--- src/rtl/alu_branch_unit.sv ---
// Registered execute stage of the 8-bit CPU: add/sub datapath, move/branch decoder,
// sticky carry/borrow flags and a toggle output. Every output is a flop.
module alu_branch_unit (
  input  logic       clk,
  input  logic       rst_n,
  input  logic       enable,
  input  logic [1:0] op,
  input  logic [7:0] dIn0,
  input  logic [7:0] dIn1,
  input  logic [3:0] addrs,
  output logic [7:0] dOut,
  output logic       cOut,
  output logic       bOut,
  output logic       bcf,
  output logic       bbf,
  output logic       buc,
  output logic       toggleOut
);

  localparam logic [1:0] OpAdd = 2'b00;
  localparam logic [1:0] OpSub = 2'b01;
  localparam logic [1:0] OpMov = 2'b10;
  localparam logic [1:0] OpNop = 2'b11;

  localparam logic [2:0] SubBcf = 3'h0;
  localparam logic [2:0] SubBbf = 3'h1;
  localparam logic [2:0] SubBuc = 3'h2;
  localparam logic [2:0] SubTgl = 3'h3;

  logic [7:0] dout_q, dout_d;
  logic       carry_q, carry_d;
  logic       borrow_q, borrow_d;
  logic       bcf_q, bcf_d;
  logic       bbf_q, bbf_d;
  logic       buc_q, buc_d;
  logic       toggle_q, toggle_d;

  logic [8:0] sum;
  logic [7:0] diff;

  assign sum  = {1'b0, dIn0} + {1'b0, dIn1};
  assign diff = dIn0 - dIn1;

  // Pulses and the result default to zero so any cycle that does not re-assert them clears them.
  always_comb begin
    dout_d   = 8'h00;
    carry_d  = carry_q;
    borrow_d = borrow_q;
    bcf_d    = 1'b0;
    bbf_d    = 1'b0;
    buc_d    = 1'b0;
    toggle_d = toggle_q;
    if (enable) begin
      unique case (op)
        OpAdd: begin
          {carry_d, dout_d} = sum;
        end
        OpSub: begin
          dout_d   = diff;
          borrow_d = (dIn0 < dIn1);
        end
        OpMov: begin
          if (!addrs[3]) begin
            dout_d = dIn0;
          end else if (!addrs[2]) begin
            // Branch conditions use the flags as they stood before this edge.
            case (addrs[2:0])
              SubBcf: begin
                bcf_d  = carry_q;
                dout_d = carry_q ? dIn0 : 8'h00;
              end
              SubBbf: begin
                bbf_d  = borrow_q;
                dout_d = borrow_q ? dIn0 : 8'h00;
              end
              SubBuc: begin
                buc_d  = 1'b1;
                dout_d = dIn0;
              end
              SubTgl: begin
                toggle_d = ~toggle_q;
              end
              default: ;
            endcase
          end
        end
        OpNop: ;
        default: ;
      endcase
    end
  end

  always_ff @(posedge clk or negedge rst_n) begin
    if (!rst_n) begin
      dout_q   <= 8'h00;
      carry_q  <= 1'b0;
      borrow_q <= 1'b0;
      bcf_q    <= 1'b0;
      bbf_q    <= 1'b0;
      buc_q    <= 1'b0;
      toggle_q <= 1'b0;
    end else begin
      dout_q   <= dout_d;
      carry_q  <= carry_d;
      borrow_q <= borrow_d;
      bcf_q    <= bcf_d;
      bbf_q    <= bbf_d;
      buc_q    <= buc_d;
      toggle_q <= toggle_d;
    end
  end

  assign dOut      = dout_q;
  assign cOut      = carry_q;
  assign bOut      = borrow_q;
  assign bcf       = bcf_q;
  assign bbf       = bbf_q;
  assign buc       = buc_q;
  assign toggleOut = toggle_q;

endmodule

--- config.mk ---
export PLATFORM = asap7
export DESIGN_NAME = alu_branch_unit
export DESIGN_NICKNAME = d
export VERILOG_FILES = /design/src/rtl/alu_branch_unit.sv
export SDC_FILE = /design/constraint.sdc
export NUM_CORES = 1
export LEC_CHECK = 0
export BUFFER_PORTS_ARGS = -buffer_cell BUFx2_ASAP7_75t_R
export CAP_MARGIN = 10
export CORE_ASPECT_RATIO = 2
export CORE_MARGIN = 1.5
export CORE_UTILIZATION = 50
export CORNER = WC
export DETAILED_ROUTE_END_ITERATION = 12
export PLACE_DENSITY = 0.8
export SLEW_MARGIN = 25
export SYNTH_ARGS = -nofsm -noshare
export SYNTH_HDL_FRONTEND = slang
export SYNTH_SLANG_ARGS = --single-unit
--- constraint.sdc ---
# times in ps, capacitances in fF
create_clock -name clk -period 620 [get_ports clk]
set_input_delay 62 -clock clk [delete_from_list [all_inputs] [get_ports clk]]
set_output_delay 62 -clock clk [all_outputs]
set_load 0.5 [all_outputs]
==> results_tabular.tex <==
\begin{tabular}{lr}
\hline
Metric & Value \\
\hline
\multicolumn{2}{l}{\textbf{Floorplan}} \\
\quad Die Height & about 12 um \\
\quad Die X-Extent & around 7.6 um \\
\quad Starting utilization of the core area & 0.5216 \\
\quad Cell row count & 33 \\
\quad Die footprint & slightly above 90 um2 \\
\quad IO Count & 39 \\
\quad Core box area & between 40 and 50 um2 \\
\multicolumn{2}{l}{\textbf{Routing}} \\
\quad Initial detailed-routing violation count & 26 \\
\quad Number of iterations in the first detailed-routing pass & 4 \\
\quad Detailed-route wire length per cell & roughly 1.4 um \\
\quad Via-to-Cell Ratio & between 5 and 6 \\
\quad Routed Antenna Nets & 0 \\
\quad Drt drc & 0 \\
\quad Overall routed net length & between 300 and 400 um \\
\quad Vias after detailed routing & about 1500 \\
\multicolumn{2}{l}{\textbf{Critical path}} \\
\quad Worst setup slack for register-to-register paths & about 260 ps \\
\quad Start-to-end type of the worst setup path & in -> reg \\
\quad Cells along the critical path & BUFx2 > AND2x2 > FAx1 > INVx1 > FAx1 > INVx1 > MAJx2 > MAJx2 > OA21x2 > XNOR2x2 > AO221x1 \\
\quad Capture point of the worst reg-to-reg path & dOut[5] \\
\quad Worst path arrival time & 465 ps \\
\quad Startpoint kind of the worst setup timing path & input port \\
\quad Critical path's slowest cell & FAx1 \\
\quad Number of cells traversed by the worst register-to-register path & 6 \\
\quad Start point of the critical path & dIn1[0] \\
\quad Worst setup EP type & register \\
\quad Critical path required time & between 600 and 700 ps \\
\quad Reg2reg start & bOut \\
\quad Cell class contributing the biggest share of worst-path delay & adder cells \\
\quad Buf/Inv on CP & 3 \\
\quad Worst path max stage delay & about 50 ps \\
\quad Largest driver fanout on the critical path & 5 \\
\multicolumn{2}{l}{\textbf{Synthesis}} \\
\quad Most common flop cell mapped by yosys & DFFASRHQNx1 \\
\quad Synth Cell Area & about 21 um2 \\
\quad Yosys top cell area share & 0.2517 \\
\quad Proportion of register bits with asynchronous set or reset after synthesis & 1.000 \\
\quad Syn Inst Count & between 150 and 200 \\
\quad Mean post-synth cell area & about 0.13 um2 \\
\quad Cell type contributing the most total cell area after synthesis & DFFASRHQNx1 \\
\quad Register area share after synthesis & 0.2517 \\
\quad Number of distinct standard cells referenced by the synthesized netlist & 33 \\
\quad Number of warnings printed during yosys synthesis & 1 \\
\quad Number of flip-flops and latches in the synthesized netlist & 14 \\
\quad Dominant cells by area after synthesis & DFFASRHQNx1 (25\%), XNOR2x2 (11\%), INVx1 (7.5\%) \\
\multicolumn{2}{l}{\textbf{Place}} \\
\quad Port buffer count & 38 \\
\quad Cell count after placement & $\sim$280 \\
\quad Detailed placement HPWL & about 360 um \\
\quad Global placement routability congestion & 0.5167 \\
\multicolumn{2}{l}{\textbf{Timing}} \\
\quad Final number of setup-violating endpoints & 0 \\
\quad Relative slew margins & 0.7221 \\
\quad Hold Worst Slack & approximately 24 ps \\
\quad Unrepaired setup endpoints after global routing & no \\
\quad Max-slew violation count & 0 \\
\quad Clock period minus worst slack & 432.9 ps \\
\quad Transition time of the tightest slew-check pin & $\sim$89 ps \\
\quad Number of hold violations in the final report & 0 \\
\quad Fmax & approximately 2300 MHz \\
\quad Final setup skew & about 4.4 ps \\
\quad Final worst-path cycle share & 0.6982 \\
\quad Total negative setup slack & 0 ps \\
\multicolumn{2}{l}{\textbf{CTS}} \\
\quad Clock transition at the register clock pins on the worst setup and hold paths after CTS & roughly 36 ps \\
\quad Max H-tree Level & 1 \\
\quad Latest clock arrival within the worst-skew pair & 60 ps \\
\quad Maximum clock path buffer count & 2 \\
\quad Number of buffers added by the clock tree synthesis step & 3 \\
\quad Post-CTS setup repair buffer count & 0 \\
\quad Hold-fix buffers at CTS & 0 \\
\quad Clock sinks & 14 \\
\quad Resize count post-CTS & 0 \\
\quad Clock tree from TritonCTS & done \\
\quad Master cell of the clock root buffer & BUFx2 \\
\multicolumn{2}{l}{\textbf{Pwr}} \\
\quad Static leakage & between 200 and 250 nW \\
\quad Largest vdd supply drop & 925.9 uV \\
\quad Power Density & between 2000 and 2500 nW/um2 \\
\multicolumn{2}{l}{\textbf{GRT}} \\
\quad First-pass GRT wire length & around 640 um \\
\quad Maximum number of pins on one net before global-route repair & 15 \\
\quad Total GRT Usage & 0.05177 \\
\quad Remaining global-route overflow & 0 \\
\quad Vias in the first global route & 1546 \\
\multicolumn{2}{l}{\textbf{Min path}} \\
\quad Class of the worst hold path & in -> async \\
\multicolumn{2}{l}{\textbf{Status}} \\
\quad Result of the run & finished, final reports clean \\
\multicolumn{2}{l}{\textbf{Finish}} \\
\quad Final core area utilization & 0.6461 \\
\quad Layout overhead on the synthesized area & 23.86\% \\
\quad Non-filler cells in the finished layout & roughly 280 \\
\quad Number of nets in the layout & 246 \\
\quad Fill cell count & approximately 250 \\
\quad Share of post-route cells with drive strength above 1 & 0.4793 \\
\quad Antenna Cells & 0 \\
\multicolumn{2}{l}{\textbf{Job}} \\
\quad Max\_cap viols & 0 \\
\hline
\end{tabular}
[state kept, by name, summed over array words and instances, names as in the netlist]
| name | cells |
|---|---|
| bOut | 1 |
| bbf | 1 |
| bcf | 1 |
| buc | 1 |
| cOut | 1 |
| dOut | 8 |
| toggleOut | 1 |
[synth_stat cells (3+ instances only)]
cell and count:
OA211x2 4, AO32x1 3, XNOR2x2 14, OA21x2 9, XOR2x2 4, NAND2x1 6
FAx1 3, NOR2x1 5, AND3x1 8, MAJx2 9, AO21x1 7, AO221x1 5
INVx1 36, DFFASRHQNx1 14, OR2x2 4, AO22x1 3, AND2x2 11
[worst max-delay path by stage]
stage | end | slack [ps] | cells after the start
global placement | dOut[7] | 120 | 11
CTS | dOut[7] | 185 | 11
global route | dOut[7] | 167 | 11
detailed placement | dOut[7] | 117 | 11
finish | dOut[7] | 187 | 11
floorplan | dOut[7] | 170 | 10
[power breakdown]
group / total [mW] / leakage (nW) / switching [mW] / internal [mW]
Clock: 0.0142 / 6.13 / 0.00609 / 0.00809
Sequential: 0.0184 / 28.7 / 0.00123 / 0.0171
Combinational: 0.0311 / 206 / 0.0135 / 0.0174
[cell type report]
type	count	area [um2]	area share
clock buffer	4	0.3937	0.01508
multi-input combinational	110	13.46	0.5154
tap	66	1.925	0.07370
tie	14	0.6124	0.02345
timing repair buffer	39	2.843	0.1089
sequential	14	5.307	0.2032
inverter	36	1.575	0.06030
[worst register-to-register path: cells and delay by family (launching register included)]
family / cells / stage delay (ps)
and+or+nand+nor: 1 / 50
DFF: 1 / 114
AOI/OAI and AO/OA: 5 / 176
[per-layer routing]
metal  share of wire  global-route usage  up-vias  wire length [um]
M7                 0                   0        -                 0
M1                 -                   -      636                 -
M2              0.29             0.08139      795               111
M6                 0                   0        0                 0
M5             0.054             0.02310        0                21
M3              0.57              0.1265       80               223
M4             0.082             0.01637       17                32
[cell usage in the layout, fill, tap and decap left out, drive strengths merged]
| master | count |
|---|---|
| BUF | 43 |
| OA22 | 2 |
| OR3 | 1 |
| XOR2 | 4 |
| AOI221 | 1 |
| FA | 3 |
| OA211 | 4 |
| OAI21 | 1 |
| NAND2 | 6 |
| XNOR2 | 15 |
| OR5 | 1 |
| AO211 | 2 |
| AND4 | 2 |
| OR4 | 2 |
| OA221 | 1 |
| AO22 | 3 |
| OR2 | 4 |
| AO31 | 1 |
| NOR2 | 5 |
| DFFASRHQN | 14 |
| AO21 | 7 |
| AO32 | 3 |
| AO221 | 5 |
| OA21 | 9 |
| TIEHI | 14 |
| INV | 36 |
| AND3 | 8 |
| AND2 | 11 |
| MAJ | 9 |
[cells by family (layout without fill, tap and decap cells)]
family / count (synthesis) / count (layout) / synth area share
XOR/XNOR: 19 / 19 / 0.1452
AND/OR/NAND/NOR: 40 / 40 / 0.1701
AO/OA/AOI/OAI: 39 / 39 / 0.2379
adder cells (fa/ha/maj): 12 / 12 / 0.08506
buffers and inverters: 43 / 79 / 0.1079
other: 1 / 14 / 0.002075
flip-flops: 14 / 14 / 0.2517
[metrics by stage]
stage                     total power, mW  worst slack [ps]  instance area [um2]
final                             0.06372             187.1                26.11
after global routing              0.06627             166.7                26.11
after CTS                         0.06407             185.1                26.04
after detailed placement          0.05014             116.8                25.65
after global placement            0.04980             120.0                25.65
after floorplan                   0.04259             170.0                21.65
Power figures use the tool's default switching activity.
